### src/rtl/store_buffer_ooo_if.sv
// Bundle between the MEM stage / ROB / data memory and the store buffer.
// The master side drives requests; the slave side is the buffer.
interface store_buffer_ooo_if #(
   parameter int unsigned SB_DEPTH = 4,
   parameter int unsigned ADDR_W   = 32,
   parameter int unsigned DATA_W   = 32
);
   localparam int unsigned IDX_W = $clog2(SB_DEPTH);
   localparam int unsigned BE_W  = DATA_W / 8;

   logic              alloc_valid_i;
   logic              alloc_ready_o;
   logic [ADDR_W-1:0] alloc_addr_i;
   logic [DATA_W-1:0] alloc_data_i;
   logic [BE_W-1:0]   alloc_be_i;
   logic [IDX_W-1:0]  alloc_idx_o;
   logic              commit_valid_i;
   logic [IDX_W-1:0]  commit_idx_i;
   logic              flush_i;
   logic              mem_req_valid_o;
   logic              mem_req_ready_i;
   logic [ADDR_W-1:0] mem_req_addr_o;
   logic [DATA_W-1:0] mem_req_data_o;
   logic [BE_W-1:0]   mem_req_be_o;
   logic [ADDR_W-1:0] ld_addr_i;
   logic [BE_W-1:0]   ld_be_i;
   logic              ld_hit_o;
   logic [DATA_W-1:0] ld_data_o;
   logic              ld_stall_o;
   logic [IDX_W:0]    count_o;
   logic              empty_o;
   logic              full_o;

   modport master (
      output alloc_valid_i, alloc_addr_i, alloc_data_i, alloc_be_i,
      output commit_valid_i, commit_idx_i, flush_i, mem_req_ready_i, ld_addr_i, ld_be_i,
      input  alloc_ready_o, alloc_idx_o, mem_req_valid_o, mem_req_addr_o, mem_req_data_o,
      input  mem_req_be_o, ld_hit_o, ld_data_o, ld_stall_o, count_o, empty_o, full_o
   );

   modport slave (
      input  alloc_valid_i, alloc_addr_i, alloc_data_i, alloc_be_i,
      input  commit_valid_i, commit_idx_i, flush_i, mem_req_ready_i, ld_addr_i, ld_be_i,
      output alloc_ready_o, alloc_idx_o, mem_req_valid_o, mem_req_addr_o, mem_req_data_o,
      output mem_req_be_o, ld_hit_o, ld_data_o, ld_stall_o, count_o, empty_o, full_o
   );
endinterface

### src/rtl/store_buffer_ooo.sv
// In-order store buffer with head/commit/tail pointers, memory drain and load forwarding.
// Define SB_FORWARD_EN for full store-to-load forwarding; otherwise overlapping loads stall.
module store_buffer_ooo #(
   parameter int unsigned SB_DEPTH = 4,
   parameter int unsigned ADDR_W   = 32,
   parameter int unsigned DATA_W   = 32
) (
   input logic               clk_i,
   input logic               rstn_i,
   store_buffer_ooo_if.slave sb_io
);
   localparam int unsigned IDX_W = $clog2(SB_DEPTH);
   localparam int unsigned BE_W  = DATA_W / 8;
   localparam int unsigned PTR_W = IDX_W + 1;
   localparam logic [ADDR_W-1:0] WORD_MASK = ~ADDR_W'(BE_W - 1);

   logic [PTR_W-1:0]  head_q, head_d, cmt_q, cmt_d, tail_q, tail_d;
   logic [PTR_W-1:0]  count;
   logic [IDX_W-1:0]  head_idx, tail_idx;
   logic [ADDR_W-1:0] addr_q [SB_DEPTH];
   logic [DATA_W-1:0] data_q [SB_DEPTH];
   logic [BE_W-1:0]   be_q   [SB_DEPTH];
   logic              full, empty;
   logic              alloc_fire, commit_legal, commit_fire, drain_valid, drain_fire;

   assign head_idx = head_q[IDX_W-1:0];
   assign tail_idx = tail_q[IDX_W-1:0];
   assign count    = tail_q - head_q;
   assign full     = (count == PTR_W'(SB_DEPTH));
   assign empty    = (count == '0);

   assign alloc_fire   = sb_io.alloc_valid_i && !full && !sb_io.flush_i;
   assign commit_legal = (sb_io.commit_idx_i == cmt_q[IDX_W-1:0]) && (cmt_q != tail_q);
   assign commit_fire  = sb_io.commit_valid_i && commit_legal;
   assign drain_valid  = (head_q != cmt_q);
   assign drain_fire   = drain_valid && sb_io.mem_req_ready_i;

   // Flush rewinds tail to the post-commit pointer so a same-cycle commit survives.
   always_comb begin
      head_d = head_q + {{IDX_W{1'b0}}, drain_fire};
      cmt_d  = cmt_q + {{IDX_W{1'b0}}, commit_fire};
      tail_d = tail_q + {{IDX_W{1'b0}}, alloc_fire};
      if (sb_io.flush_i) begin
         tail_d = cmt_d;
      end
   end

   always_ff @(posedge clk_i or negedge rstn_i) begin
      if (!rstn_i) begin
         head_q <= '0;
         cmt_q  <= '0;
         tail_q <= '0;
      end else begin
         head_q <= head_d;
         cmt_q  <= cmt_d;
         tail_q <= tail_d;
      end
   end

   // Entry storage needs no reset: validity comes from the pointer window.
   always_ff @(posedge clk_i) begin
      if (alloc_fire) begin
         addr_q[tail_idx] <= sb_io.alloc_addr_i & WORD_MASK;
         data_q[tail_idx] <= sb_io.alloc_data_i;
         be_q[tail_idx]   <= sb_io.alloc_be_i;
      end
   end

   assign sb_io.alloc_ready_o   = !full && !sb_io.flush_i;
   assign sb_io.alloc_idx_o     = tail_idx;
   assign sb_io.mem_req_valid_o = drain_valid;
   assign sb_io.mem_req_addr_o  = addr_q[head_idx];
   assign sb_io.mem_req_data_o  = data_q[head_idx];
   assign sb_io.mem_req_be_o    = be_q[head_idx];
   assign sb_io.count_o         = count;
   assign sb_io.empty_o         = empty;
   assign sb_io.full_o          = full;

   logic             any_match;
   logic [IDX_W-1:0] scan_idx;
`ifdef SB_FORWARD_EN
   logic              yng_match, yng_cover;
   logic [DATA_W-1:0] yng_data;
`endif

   // Scan oldest to youngest so the last match seen is the youngest.
   always_comb begin
      any_match = 1'b0;
      scan_idx  = '0;
`ifdef SB_FORWARD_EN
      yng_match = 1'b0;
      yng_cover = 1'b0;
      yng_data  = '0;
`endif
      for (int unsigned k = 0; k < SB_DEPTH; k++) begin
         scan_idx = head_idx + IDX_W'(k);
         if ((PTR_W'(k) < count) &&
             (addr_q[scan_idx] == (sb_io.ld_addr_i & WORD_MASK)) &&
             ((sb_io.ld_be_i & be_q[scan_idx]) != '0)) begin
            any_match = 1'b1;
`ifdef SB_FORWARD_EN
            yng_match = 1'b1;
            yng_cover = ((sb_io.ld_be_i & ~be_q[scan_idx]) == '0);
            yng_data  = data_q[scan_idx];
`endif
         end
      end
   end

`ifdef SB_FORWARD_EN
   assign sb_io.ld_hit_o   = yng_match && yng_cover;
   assign sb_io.ld_data_o  = (yng_match && yng_cover) ? yng_data : '0;
   assign sb_io.ld_stall_o = any_match && !(yng_match && yng_cover);
`else
   assign sb_io.ld_hit_o   = 1'b0;
   assign sb_io.ld_data_o  = '0;
   assign sb_io.ld_stall_o = any_match;
`endif

   commit_in_order_a : assert property (
      @(posedge clk_i) disable iff (!rstn_i) sb_io.commit_valid_i |-> commit_legal
   ) else $error("store_buffer_ooo: out-of-order or empty commit");
endmodule

### src/flat_wrapper.sv
// flat-port wrapper written by rule: the top's interface ports become plain ports
module store_buffer_ooo_flat 
#(
   parameter int unsigned SB_DEPTH = 4,
   parameter int unsigned ADDR_W   = 32,
   parameter int unsigned DATA_W   = 32
)
  (clk_i, rstn_i, sb_io_alloc_valid_i, sb_io_alloc_addr_i, sb_io_alloc_data_i, sb_io_alloc_be_i, sb_io_commit_valid_i, sb_io_commit_idx_i, sb_io_flush_i, sb_io_mem_req_ready_i, sb_io_ld_addr_i, sb_io_ld_be_i, sb_io_alloc_ready_o, sb_io_alloc_idx_o, sb_io_mem_req_valid_o, sb_io_mem_req_addr_o, sb_io_mem_req_data_o, sb_io_mem_req_be_o, sb_io_ld_hit_o, sb_io_ld_data_o, sb_io_ld_stall_o, sb_io_count_o, sb_io_empty_o, sb_io_full_o);
  store_buffer_ooo_if #(.SB_DEPTH(SB_DEPTH), .ADDR_W(ADDR_W), .DATA_W(DATA_W)) sb_io_i ();
  input logic clk_i;
  input logic rstn_i;
  input wire logic [$bits(sb_io_i.alloc_valid_i)-1:0] sb_io_alloc_valid_i;
  input wire logic [$bits(sb_io_i.alloc_addr_i)-1:0] sb_io_alloc_addr_i;
  input wire logic [$bits(sb_io_i.alloc_data_i)-1:0] sb_io_alloc_data_i;
  input wire logic [$bits(sb_io_i.alloc_be_i)-1:0] sb_io_alloc_be_i;
  input wire logic [$bits(sb_io_i.commit_valid_i)-1:0] sb_io_commit_valid_i;
  input wire logic [$bits(sb_io_i.commit_idx_i)-1:0] sb_io_commit_idx_i;
  input wire logic [$bits(sb_io_i.flush_i)-1:0] sb_io_flush_i;
  input wire logic [$bits(sb_io_i.mem_req_ready_i)-1:0] sb_io_mem_req_ready_i;
  input wire logic [$bits(sb_io_i.ld_addr_i)-1:0] sb_io_ld_addr_i;
  input wire logic [$bits(sb_io_i.ld_be_i)-1:0] sb_io_ld_be_i;
  output wire logic [$bits(sb_io_i.alloc_ready_o)-1:0] sb_io_alloc_ready_o;
  output wire logic [$bits(sb_io_i.alloc_idx_o)-1:0] sb_io_alloc_idx_o;
  output wire logic [$bits(sb_io_i.mem_req_valid_o)-1:0] sb_io_mem_req_valid_o;
  output wire logic [$bits(sb_io_i.mem_req_addr_o)-1:0] sb_io_mem_req_addr_o;
  output wire logic [$bits(sb_io_i.mem_req_data_o)-1:0] sb_io_mem_req_data_o;
  output wire logic [$bits(sb_io_i.mem_req_be_o)-1:0] sb_io_mem_req_be_o;
  output wire logic [$bits(sb_io_i.ld_hit_o)-1:0] sb_io_ld_hit_o;
  output wire logic [$bits(sb_io_i.ld_data_o)-1:0] sb_io_ld_data_o;
  output wire logic [$bits(sb_io_i.ld_stall_o)-1:0] sb_io_ld_stall_o;
  output wire logic [$bits(sb_io_i.count_o)-1:0] sb_io_count_o;
  output wire logic [$bits(sb_io_i.empty_o)-1:0] sb_io_empty_o;
  output wire logic [$bits(sb_io_i.full_o)-1:0] sb_io_full_o;
  assign sb_io_i.alloc_valid_i = sb_io_alloc_valid_i;
  assign sb_io_i.alloc_addr_i = sb_io_alloc_addr_i;
  assign sb_io_i.alloc_data_i = sb_io_alloc_data_i;
  assign sb_io_i.alloc_be_i = sb_io_alloc_be_i;
  assign sb_io_i.commit_valid_i = sb_io_commit_valid_i;
  assign sb_io_i.commit_idx_i = sb_io_commit_idx_i;
  assign sb_io_i.flush_i = sb_io_flush_i;
  assign sb_io_i.mem_req_ready_i = sb_io_mem_req_ready_i;
  assign sb_io_i.ld_addr_i = sb_io_ld_addr_i;
  assign sb_io_i.ld_be_i = sb_io_ld_be_i;
  assign sb_io_alloc_ready_o = sb_io_i.alloc_ready_o;
  assign sb_io_alloc_idx_o = sb_io_i.alloc_idx_o;
  assign sb_io_mem_req_valid_o = sb_io_i.mem_req_valid_o;
  assign sb_io_mem_req_addr_o = sb_io_i.mem_req_addr_o;
  assign sb_io_mem_req_data_o = sb_io_i.mem_req_data_o;
  assign sb_io_mem_req_be_o = sb_io_i.mem_req_be_o;
  assign sb_io_ld_hit_o = sb_io_i.ld_hit_o;
  assign sb_io_ld_data_o = sb_io_i.ld_data_o;
  assign sb_io_ld_stall_o = sb_io_i.ld_stall_o;
  assign sb_io_count_o = sb_io_i.count_o;
  assign sb_io_empty_o = sb_io_i.empty_o;
  assign sb_io_full_o = sb_io_i.full_o;
  store_buffer_ooo #(.SB_DEPTH(SB_DEPTH), .ADDR_W(ADDR_W), .DATA_W(DATA_W)) u_core (.clk_i(clk_i), .rstn_i(rstn_i), .sb_io(sb_io_i));
endmodule
### config.mk
export PLATFORM = asap7
export DESIGN_NAME = store_buffer_ooo_flat
export DESIGN_NICKNAME = d
export VERILOG_FILES = /design/src/rtl/store_buffer_ooo_if.sv /design/src/rtl/store_buffer_ooo.sv /design/src/flat_wrapper.sv
export SDC_FILE = /design/constraint.sdc
export NUM_CORES = 1
export LEC_CHECK = 0
export BUFFER_PORTS_ARGS = -buffer_cell BUFx2_ASAP7_75t_R
export CAP_MARGIN = 30
export CORE_ASPECT_RATIO = 0.7
export CORE_UTILIZATION = 60
export CORNER = TC
export CTS_BUF_LIST = BUFx4_ASAP7_75t_R BUFx8_ASAP7_75t_R BUFx16f_ASAP7_75t_R
export DETAILED_ROUTE_END_ITERATION = 10
export MAX_ROUTING_LAYER = M5
export PLACE_DENSITY = 0.92
export SLEW_MARGIN = 20
export SYNTH_ARGS = -nofsm -noshare
export SYNTH_HDL_FRONTEND = slang
export SYNTH_SLANG_ARGS = --single-unit
### constraint.sdc
# times in ps, capacitances in fF
create_clock -name clk_i -period 690 [get_ports clk_i]
set_input_delay 0 -clock clk_i [delete_from_list [all_inputs] [get_ports clk_i]]
set_output_delay 0 -clock clk_i [all_outputs]
set_load 2 [all_outputs]
; Yosys cells after proc, flatten, opt, wreduce, memory -nomap -nowiden
; Memories as Yosys holds them, arrays and structs flattened.
; Index checks and enable logic that the tools add are counted.
[op_classes]
n_eq_ne = 8
n_lt_le_gt_ge = 4
addsub = 7
bitwise = 4
n_reduce_logical = 21
muxes = 7
[ops]
columns = op, n
row1 = 32-bit equality test, 4
row2 = 4-bit AND, 4
row3 = 4-bit nonzero test, 4
row4 = 1-bit logical AND, 14
row5 = 3-bit by 1-bit adder with 3-bit output, 3
row6 = 1-bit by 3-bit < comparator with 1-bit output (first input constant), 2
row7 = 2-bit by 3-bit < comparator with 1-bit output (first input constant), 2
row8 = 1-bit 2-to-1 mux, 6
row9 = 3-bit != test, 2
row10 = 2-bit adder (second input constant), 2
row11 = 3-bit equality test (second input constant), 1
row12 = 3-bit logical NOT, 1
row13 = 3-bit 2-to-1 mux, 1
row14 = 3-bit subtractor, 1
row15 = 2-bit by 1-bit adder with 2-bit output (second input constant), 1
row16 = 2-bit equality test, 1
row17 = 1-bit logical NOT, 2
[totals]
ff_bits = 9
n_memories = 3
elab_cells = 57
out_inout_bits = 111
ram_bits = 264
[mem_list]
columns = name, words, width, read_ports, rd_ports_with_merged_regs, wr, line
row1 = u_core.data_q, 4, 32, 1, 0, 1, store_buffer_ooo.sv:21  ; logic [DATA_W-1:0] data_q [SB_DEPTH];
row2 = u_core.addr_q, 4, 30, 4, 0, 1, store_buffer_ooo.sv:20  ; logic [ADDR_W-1:0] addr_q [SB_DEPTH];
row3 = u_core.be_q, 4, 4, 4, 0, 1, store_buffer_ooo.sv:22  ; logic [BE_W-1:0] be_q [SB_DEPTH];

; Logic depth before layout (Yosys ltp)
; Gate-level depths: netlist of run 1.
[logic_depth]
ltp_word = 8
ltp_mapped = 17

; Least setup slack after synthesis of run 1
; Ideal clock, no wire load.
[synth_timing]
kind = reg2reg
from = register u_core.head_q[1]
to = memory u_core.addr_q[2][10] (netlist bit)
stages_incl_launch_ff = 17
arrival_time_ps = 543.4
setup_ps = 20.0
setup_slack_ps = 126.5
synth_period_minus_slack_ps = 563.5
n_path_buf = 7
path_cell_list = DFFASRHQNx1 > INVx1 > BUFx2 > BUFx2 > BUFx2 > BUFx2 > BUFx2 > FAx1 > XNOR2x2 > XNOR2x2 > OA21x2 > AND2x4 > NAND2x1 > OR2x2 > BUFx3 > BUFx2 > AO21x1
[synth_between]
elab_chain_cells = 7
[synth_rtl]
columns = item, line
row1 = "start, declared", store_buffer_ooo.sv:17  ; logic [PTR_W-1:0] head_q, head_d, cmt_q, cmt_d, tail_q, tail_d;
row2 = "start signal, assigned", store_buffer_ooo.sv:50  ; head_q <= '0;
row3 = "start signal, assigned", store_buffer_ooo.sv:54  ; head_q <= head_d;
row4 = 3-bit subtractor, store_buffer_ooo.sv:28  ; assign count = tail_q - head_q;
row5 = 3-bit equality test, store_buffer_ooo.sv:29  ; assign full = (count == PTR_W'(SB_DEPTH));
row6 = 1-bit logical NOT, store_buffer_ooo.sv:32  ; assign alloc_fire = sb_io.alloc_valid_i && !full && !sb_io.flush_i;
row7 = 1-bit logical AND (2 in series), store_buffer_ooo.sv:32
row8 = 1-bit 2-to-1 mux, store_buffer_ooo.sv:62  ; if (alloc_fire) begin
row9 = 1-bit 2-to-1 mux (not written as such), store_buffer_ooo.sv:63  ; addr_q[tail_idx] <= sb_io.alloc_addr_i & WORD_MASK;
row10 = "end, declared", store_buffer_ooo.sv:20
; No other way between the ends.

; Worst setup path after layout of run 1
[layout_timing]
from = register u_core.head_q[0]
to = output sb_io_ld_stall_o
[layout_between]
elab_chain_cells = 8
elab_cells_between_ends = 34
[layout_rtl]
columns = item, line
row1 = 2-bit by 1-bit adder with 2-bit output (tied with other cells), store_buffer_ooo.sv:96  ; scan_idx = head_idx + IDX_W'(k);
row2 = memory read 4 x 30 bit (tied with other cells), --
row3 = 32-bit equality test (tied with other cells), store_buffer_ooo.sv:98  ; (addr_q[scan_idx] == (sb_io.ld_addr_i & WORD_MASK)) &&
row4 = 1-bit logical AND (tied with other cells), store_buffer_ooo.sv:97  ; if ((PTR_W'(k) < count) &&
row5 = 1-bit logical AND / 1-bit 2-to-1 mux (equally long branches), "store_buffer_ooo.sv:98, store_buffer_ooo.sv:97"
row6 = 1-bit 2-to-1 mux (2 in series), store_buffer_ooo.sv:97
row7 = 1-bit 2-to-1 mux *, store_buffer_ooo.sv:97
row8 = "end, declared", flat_wrapper.sv:30  ; output wire logic [$bits(sb_io_i.ld_stall_o)-1:0] sb_io_ld_stall_o;
; Every way passes the cells marked *; elsewhere a longest branch is shown, timed or not.

==> results.cfg, run 1 <==
[detailed_routing]
dr.pass1.iters = 4
wl_per_cell_um = 2.384
antenna_left = 0
finalWirelength_um = 6344
first_iter_violations = 603
viasPerCell = 7.724
vias = 20550
route.detailed.drc = 0

[pwr]
p_sw_w = 0.001619
vdd_drop_max_mv = 7.177
switching_share_pct = 39.79
p_per_area_nw_per_um2 = 13940
power.internal_w = 0.002449
p_total_w = 0.004068
clkPwrFrac_pct = 8.8
pwr-share-seq_pct = 27.3
power_frac_comb_pct = 63.8
leakagePower_nw = 239.2

[floorplanning]
initial_utilization_pct = 60.89
die_w_um = 26.62
dieArea_um2 = 511.8
coreArea_um2 = 417.9
die_y_um = 19.23
io_pins = 223
num_rows = 63

[place]
dp_slack_ps = 170.6
portBuffers = 183
routabilityCongestion = 0.7288
dp_hpwl_um = 4090

[yosys]
synth_area_leaders = DFFHQNx1, AO21x1, NOR2x1, AND2x2, OA211x2
ys.flop_type = DFFHQNx1
syn_area_per_cell_um2 = 0.1204
ys_ff_latch = 273
ys.warnings.count = 1
syn_inst = 2113
yosysMostFrequentCell = AO21x1
synth_area_leader_cell = DFFHQNx1
synthDistinctLibCells = 46
synth_top_area_share_pct = 30.25
syn_area_um2 = 254.5
synth-async-reset-ratio_pct = 3.297
ys_seq_area_share_pct = 31.59
synth_common_cells = AO21x1, DFFHQNx1, NOR2x1, AND2x2, NAND2x1

[sta]
tightestPinTransition_ps = 269.0
final_hold_viol_count = 0
worst_slack_ps = -22.94
min_period_over_period_pct = 103.3
relSlewSlack_pct = 15.94
setup_viol = 1
clock.fmax_ghz = 1.403
drv_slew = 0
fin_skew_ps = 8.914
grt_setup_unrepaired = false
final.min_clock_period_ps = 712.9

[clock_network]
clk_path_buf_depth = 3
cts_root_buf = BUFx8
cts_tree = built
clock_latency_ps = 86
cts.sinks = 273
cts_made_buffers = 16
cts_setup_buffers = 0
htree_levels = 1
path_clk_slew_ps = 20

[global_route]
grt_use_total_pct = 18.86
grt_first_pass_wirelength_um = 9622
grt_pass1_vias = 18800
overflow = 0
grt_start_max_net_pins = 274

[setup_path]
r2r_setup_slack_ps = 152
r2r_cells = 11
cp_max_fo = 144
cp.arrival_ps = 713
start_kind = flop
required_ps = 690
cp-end-kind = output port
path_class = flop to output port

[status]
status = finished, violations left
violations = negative setup slack

[final_layout]
layout.nets = 2638
drive_gt1_share_pct = 43.83
diodes = 0
syn_to_final_growth_pct = 14.65

[hold_path]
hp-class = primary input to flop
whs_path_depth = 6

[job]
maxCapViolCount = 0
final timing paths:
path / startpoint / end
setup / recovery: u_core.head_q[0] / sb_io_ld_stall_o
hold / removal: sb_io_alloc_addr_i[15] / u_core.addr_q[0][13]
setup reg to reg: u_core.tail_q[0] / u_core.data_q[0][29]
hold reg to reg: u_core.data_q[3][1] / u_core.data_q[3][1]
max in group asynchronous: rstn_i / u_core.head_q[1]
min in group asynchronous: rstn_i / u_core.cmt_q[1]
timing repair:
action / in CTS / in global routing
resized for setup: 0 / 1
endpoints found under the setup margin: 0 / 1
endpoints found under the hold margin: 282 / 0
hold buffers: 353 / 0
stage by stage:
| stage | instances | util, % | setup TNS (ps) | hold WS (ps) | area (um2) |
|---|---|---|---|---|---|
| 2_1_floorplan | 2155 | - | 0 | -21.16 | 256.3 |
| 3_3_place_gp | 2277 | 61.78 | 0 | 1.329 | 258.2 |
| 3_5_place_dp | 2277 | 61.78 | 0 | 1.708 | 258.2 |
| 4_1_cts | 2658 | 69.49 | 0 | 0.4877 | 290.4 |
| 5_1_grt | 2661 | 69.82 | 0 | 1.520 | 291.8 |
| 6_report | 2661 | 69.82 | -22.94 | 4.197 | 291.8 |
layout make-up:
cell class / instances / area (um2)
multi-input combinational: 1487 / 150.0
fill: 1912 / 126.1
sequential: 273 / 80.39
timing repair buffer: 555 / 42.72
inverter: 148 / 6.576
clock buffer: 21 / 5.934
tap: 126 / 3.674
tie: 44 / 1.925
clock inverter: 7 / 0.5686
sequential cells by signal, indices dropped and copies added, names as in the netlist:
register,count
u_core.head_q,3
u_core.tail_q,3
u_core.data_q,128
u_core.addr_q,120
u_core.cmt_q,3
u_core.be_q,16
routing by layer:
layer | share of wire (%) | track usage, % | wire [um]
M7 | 0 | - | 0
M6 | 0 | - | 0
M3 | 47 | 29.13 | 3010
M4 | 16 | 5.667 | 1019
M2 | 33 | 32.85 | 2084
M5 | 3.6 | 2.949 | 230
worst max-delay path: stages (launching register included):
cell and delay (ps):
DFFASRHQNx1 80, BUFx24 48, BUFx24 64, OA211x2 82, AOI21x1 24, OA22x2 32, AND4x1 28, AND5x1 45
AND5x1 42, AO221x2 34, BUFx2 22
kinds of logic after synthesis:
family,share of synthesized area [%]
flip-flops,31.59
other,0.03437
adder cells (fa/ha/maj),0.08021
XOR/XNOR,7.310
buffers and inverters,9.459
AO/OA/AOI/OAI,29.42
AND/OR/NAND/NOR,22.10
cells in the final DEF (no fill, tap or decap), types with 11 or more instances in the layout:
| cell type | instances |
|---|---|
| AOI21x1 | 37 |
| AO22x1 | 11 |
| TIELOx1 | 35 |
| XOR2x2 | 33 |
| XNOR2x2 | 83 |
| BUFx2 | 536 |
| NAND2x1 | 147 |
| AND3x1 | 17 |
| OR4x1 | 13 |
| AND2x2 | 165 |
| OA211x2 | 119 |
| OA21x2 | 67 |
| INVx1 | 145 |
| BUFx16f | 16 |
| OR2x2 | 42 |
| NOR2x1 | 203 |
| AO21x1 | 404 |
| OAI21x1 | 55 |
| OR3x1 | 19 |
| DFFHQNx1 | 264 |
power groups by stage:
stage	registers, W	clock network [W]	logic (W)
floorplan	0.00110	0	0.00211
global placement	0.00112	0	0.00238
detailed placement	0.00112	0	0.00241
CTS	0.00111	0.000358	0.00253
global route	0.00112	0.000372	0.00267
finish	0.00111	0.000359	0.00260
Note: power is estimated with default switching activity, not from simulation.
==> run 2: changes to the inputs <==
--- a/config.mk
+++ b/config.mk
@@ -8,9 +8,10 @@
 export BUFFER_PORTS_ARGS = -buffer_cell BUFx2_ASAP7_75t_R
 export CAP_MARGIN = 30
 export CORE_ASPECT_RATIO = 0.7
+export CORE_MARGIN = 1.2
 export CORE_UTILIZATION = 60
 export CORNER = TC
-export CTS_BUF_LIST = BUFx4_ASAP7_75t_R BUFx8_ASAP7_75t_R BUFx16f_ASAP7_75t_R
+export CTS_BUF_LIST = BUFx2_ASAP7_75t_R
 export DETAILED_ROUTE_END_ITERATION = 10
 export MAX_ROUTING_LAYER = M5
 export PLACE_DENSITY = 0.92
==> run 2 against run 1 <==
- the run ends with max-slew violations, negative setup slack unresolved
- critical endpoint unchanged
- sequential share of layout area decreased by 0.91 points
- core utilization grew 2.4 points
- highest routed layer unchanged
- hold slack better by 5.3 ps
==> results.cfg, run 2 (synthesis gave the netlist of run 1 again) <==
[sta]
grt_setup_unrepaired = false
worst_slack_ps = -0.6487
relSlewSlack_pct = -3.678
tightestPinTransition_ps = 331.8
final.min_clock_period_ps = 690.6
drv_slew = 25
final_hold_viol_count = 0
fin_skew_ps = 10.27
clock.fmax_ghz = 1.448
hold_slack_ps = 9.452
min_period_over_period_pct = 100.1
setup_viol = 1

[global_route]
grt_pass1_vias = 19850
grt_first_pass_wirelength_um = 10200
overflow = 0
grt_start_max_net_pins = 166
grt_use_total_pct = 19.20

[clock_network]
cts_tree = built
cts_made_buffers = 48
cts.sinks = 273
cts_setup_buffers = 0
cts_root_buf = BUFx2
path_clk_slew_ps = 30
clock_latency_ps = 104
clk_path_buf_depth = 3
cts_resized = 0
htree_levels = 2
postCtsHoldBufs = 450

[place]
placed_area_um2 = 258.6
portBuffers = 183
dp_hpwl_um = 4139
routabilityCongestion = 0.7154

[detailed_routing]
vias = 21890
viasPerCell = 7.644
route.detailed.drc = 0
route.m3.wl_um = 3242
finalWirelength_um = 6860
wl_m4_um = 1117
wl_per_cell_um = 2.396
antenna_left = 0
dr.pass1.iters = 4
m2_length_um = 2162
first_iter_violations = 639

[job]
maxCapViolCount = 0

[final_layout]
design_area_um2 = 301.7
syn_to_final_growth_pct = 18.57
top_register = u_core.data_q
top_regs = u_core.data_q x128, u_core.addr_q x120, u_core.be_q x16
diodes = 0
post-route-util_pct = 72.20
largest_reg_flops = 128
layout.nets = 2812
final_common_cell = BUFx2
mostFrequentLayoutCells = BUFx2, AO21x1, DFFHQNx1
drive_gt1_share_pct = 47.94

[setup_path]
cp-end-kind = output port
cpPeakStageDelay_ps = 100
slowest_stage = DFFASRHQNx1
start_kind = flop
cp.arrival_ps = 691
crit_path_frequent_cell = OR5x1
crit_chain = BUFx10 -> BUFx24 -> AND2x2 -> AOI21x1 -> AO21x1 -> XNOR2x2 -> OR5x1 -> OR5x1 -> OAI22x1 -> AO221x2 -> BUFx2
path_class = flop to output port
required_ps = 690
cp_max_fo = 88
crit_family = simple AND/OR/NAND/NOR gates
worst-path-buf-inv = 3

[status]
violations = max-slew violations, negative setup slack
status = finished, violations left

[hold_path]
hp-class = primary input to flop

[floorplanning]
dieArea_um2 = 530.3
num_rows = 63
die_w_um = 27.02
io_pins = 223
die_y_um = 19.63
initial_utilization_pct = 60.89
coreArea_um2 = 417.9

[pwr]
pwr-share-seq_pct = 27.6
p_sw_w = 0.001652
switching_share_pct = 40.95
clkPwrFrac_pct = 7.3
vdd_drop_max_mv = 6.622
leakagePower_nw = 245.4
power_frac_comb_pct = 65.1
power.internal_w = 0.002382
p_per_area_nw_per_um2 = 13370
==> run 2: cell types whose count changed in the layout (fill, tap and decap cells not counted) <==
| cell | previous run | this run |
|---|---|---|
| BUFx3 | 6 | 10 |
| BUFx16f | 16 | 1 |
| BUFx10 | 1 | 3 |
| BUFx4 | 1 | 0 |
| NAND2x1 | 147 | 148 |
| INVx5 | 3 | 0 |
| BUFx8 | 4 | 0 |
| BUFx24 | 4 | 2 |
| NAND2x2 | 1 | 0 |
| BUFx6f | 8 | 9 |
| BUFx2 | 536 | 747 |
| INVx2 | 3 | 12 |
==> run 2: per-stage QoR <==
step | total power, W | setup WS, ps | std cells | setup TNS (ps)
6_report | 0.004034 | -0.6487 | 2863 | -0.6487
5_1_grt | 0.004138 | 5.269 | 2863 | 0
4_1_cts | 0.003928 | 63.97 | 2821 | 0
3_5_place_dp | 0.003537 | 179.0 | 2283 | 0
3_3_place_gp | 0.003500 | 182.3 | 2283 | 0
2_1_floorplan | 0.003210 | 126.5 | 2155 | 0
==> run 2: worst paths after layout <==
path	from	to	slack, ps	cells after the start
worst max-delay path	u_core.head_q[0]	sb_io_ld_stall_o	-0.6	11
worst min-delay path	sb_io_alloc_data_i[18]	u_core.data_q[2][18]	9	7
worst max register to register	u_core.tail_q[0]	u_core.data_q[1][26]	141	11
worst min register to register	u_core.data_q[3][28]	u_core.data_q[3][28]	65	2
max in group asynchronous	rstn_i	u_core.head_q[0]	647	9
min in group asynchronous	rstn_i	u_core.head_q[1]	17	9
==> run 2: worst min-delay path, stage by stage <==
cell	delay [ps]
BUFx2	16
BUFx2	19
BUFx2	18
BUFx2	18
BUFx2	18
BUFx2	21
AO21x1	22
==> run 2: final cells by class <==
class                   count  area [um2]
multi-input cells        1487       149.9
tie cells                  44       1.925
well taps                 126       3.674
clock inverters            13      0.7873
inverters                 148       6.576
clock buffers              75       5.468
repair buffers            697       52.98
fillers                  1852       116.2
flip-flops and latches    273       80.39
==> run 2: metal layers <==
metal / vias up / part of all wire, % / track usage, %
M6: 0 / 0 / -
M1: 8205 / - / -
M3: 1890 / 47 / 29.45
M7: - / 0 / -
M5: 0 / 4.9 / 4.440
M2: 11470 / 32 / 32.04
M4: 319 / 16 / 6.161
==> run 2: power by group through the flow <==
stage	combinational (W)	clock, W	sequential, W
2_1_floorplan	0.00211	0	0.00110
3_3_place_gp	0.00238	0	0.00112
4_1_cts	0.00253	0.000291	0.00110
3_5_place_dp	0.00241	0	0.00113
5_1_grt	0.00270	0.000313	0.00112
6_report	0.00263	0.000296	0.00111
==> run 3: changes to the inputs <==
==> constraint.sdc (replaced) <==
# times in ps, capacitances in fF
create_clock -name clk_i -period 645 [get_ports clk_i]
set_input_delay 0 -clock clk_i [delete_from_list [all_inputs] [get_ports clk_i]]
set_output_delay 0 -clock clk_i [all_outputs]
set_load 2 [all_outputs]
==> run 3 against run 2 <==
- clock power is 4% higher
- first-iteration DRC count is 12% lower
- flip-flop and latch count stayed put
- design area is 0.56% lower
- die area stayed put
- the run still ends with max-slew violations, negative setup slack unresolved
- critical path depth is 2 lower
- worst setup slack worse by 36 ps
- largest cell class unchanged
==> results.cfg, run 3 (synthesis gave the netlist of run 1 again) <==
[status]
status = finished, violations left
violations = max-slew violations, negative setup slack

[global_route]
overflow = 0
grt_use_total_pct = 19.08
grt_start_max_net_pins = 153
grt_pass1_vias = 19660
grt_first_pass_wirelength_um = 10140

[setup_path]
path_class = flop to output port
cp-end-kind = output port
worstReg2RegStart = u_core.tail_q[0]
cp.arrival_ps = 682
r2r-end = u_core.data_q[1][25]
required_ps = 645
start_kind = flop
cp_max_fo = 152
r2r_cells = 11
r2r_setup_slack_ps = 117

[final_layout]
top_regs = u_core.data_q x128, u_core.addr_q x120, u_core.be_q x16
syn_to_final_growth_pct = 17.91
layout.nets = 2805
largest_reg_flops = 128
mostFrequentLayoutCells = BUFx2, AO21x1, DFFHQNx1
final_common_cell = BUFx2
top_register = u_core.data_q
post-route-util_pct = 71.80
drive_gt1_share_pct = 47.76
diodes = 0
layout.cells.non_filler = 2852

[sta]
clock.fmax_ghz = 1.467
drv_slew = 71
tightestPinTransition_ps = 337.8
hold_slack_ps = 4.612
fin_skew_ps = 10.98
final.min_clock_period_ps = 681.5
grt_setup_unrepaired = false
relSlewSlack_pct = -5.572
min_period_over_period_pct = 105.7
worst_slack_ps = -36.53
setup_viol = 1
final_hold_viol_count = 0

[place]
routabilityCongestion = 0.7162
dp_slack_ps = 145.2
dp_hpwl_um = 4180
dpl.cell_count = 2280
portBuffers = 183

[hold_path]
hp-class = primary input to flop
whs_path_depth = 7
min_from = sb_io_alloc_addr_i[11]
hold_path_end = u_core.addr_q[1][9]

[clock_network]
htree_levels = 2
cts_made_buffers = 47
cts.sinks = 273
clk_path_buf_depth = 3
clock_latency_ps = 104
cts_root_buf = BUFx2
path_clk_slew_ps = 30
cts_tree = built

[floorplanning]
die_y_um = 19.63
io_pins = 223
num_rows = 63
dieArea_um2 = 530.3
coreArea_um2 = 417.9
initial_utilization_pct = 60.89
die_w_um = 27.02

[pwr]
vdd_drop_max_mv = 8.859
p_per_area_nw_per_um2 = 14300
leakagePower_nw = 242.6

[job]
maxCapViolCount = 0

[detailed_routing]
route.m3.wl_um = 3213
first_iter_violations = 561
antenna_left = 0
finalWirelength_um = 6762
route.detailed.drc = 0
m2_length_um = 2174
viasPerCell = 7.611
wl_per_cell_um = 2.371
vias = 21710
wl_m4_um = 1078
dr.pass1.iters = 4
run 3: area by class of cell:
class	count	area (um2)
Sequential cell	273	80.39
Multi-Input combinational cell	1487	150.0
Inverter	148	6.576
Fill cell	1883	117.9
Clock inverter	13	0.7873
Clock buffer	70	5.103
Tap cell	126	3.674
Tie cell	44	1.925
Timing Repair Buffer	691	51.61
run 3: what timing repair did:
item / CTS / global route
setup buffers: 0 / 2
setup endpoints to repair: 0 / 1
hold endpoints to repair: 282 / 54
gates resized for setup: 0 / 5
hold buffers: 451 / 36
run 3: power breakdown:
| part | switching (W) | internal (W) |
|---|---|---|
| Clock | 0.000196 | 0.000112 |
| Sequential | 0.000222 | 0.000965 |
| Combinational | 0.00134 | 0.00145 |
run 3: worst max-delay path, stage by stage (launching register included):
cell         delay (ps)
DFFASRHQNx1          80
BUFx10               46
OA211x2             111
AO21x2               31
XNOR2x2              31
AND4x1               31
AND5x1               46
AND5x1               43
AO221x2              34
BUFx2                22
run 3: stage by stage:
step                total power (W)  setup TNS, ps  area, um2
CTS                        0.004192              0      297.1
global placement           0.003740              0      258.3
floorplan                  0.003434              0      256.3
detailed placement         0.003784              0      258.3
global route               0.004397              0      300.1
finish                     0.004291         -36.53      300.1
run 3: per-layer routing:
layer  vias to the layer above  share of wire, %  track usage, %
M1                        8187                 -               -
M2                       11410                32           32.51
M3                        1816                48           29.60
M4                         292                16           5.475
M5                           0               4.4           3.862
M6                           0                 0               -
M7                           -                 0               -
run 3: how the worst max path moves through the flow:
stage / from / to / slack, ps / cells after the start
3_3_place_gp: u_core.head_q[1] / sb_io_ld_stall_o / 132 / 10
2_1_floorplan: u_core.head_q[1] / u_core.addr_q[2][10] / 82 / 16
6_report: u_core.head_q[1] / sb_io_ld_stall_o / -37 / 9
4_1_cts: u_core.head_q[1] / sb_io_ld_stall_o / 7 / 10
5_1_grt: u_core.head_q[1] / sb_io_ld_stall_o / 0.4 / 10
3_5_place_dp: u_core.head_q[0] / u_core.data_q[3][20] / 145 / 11
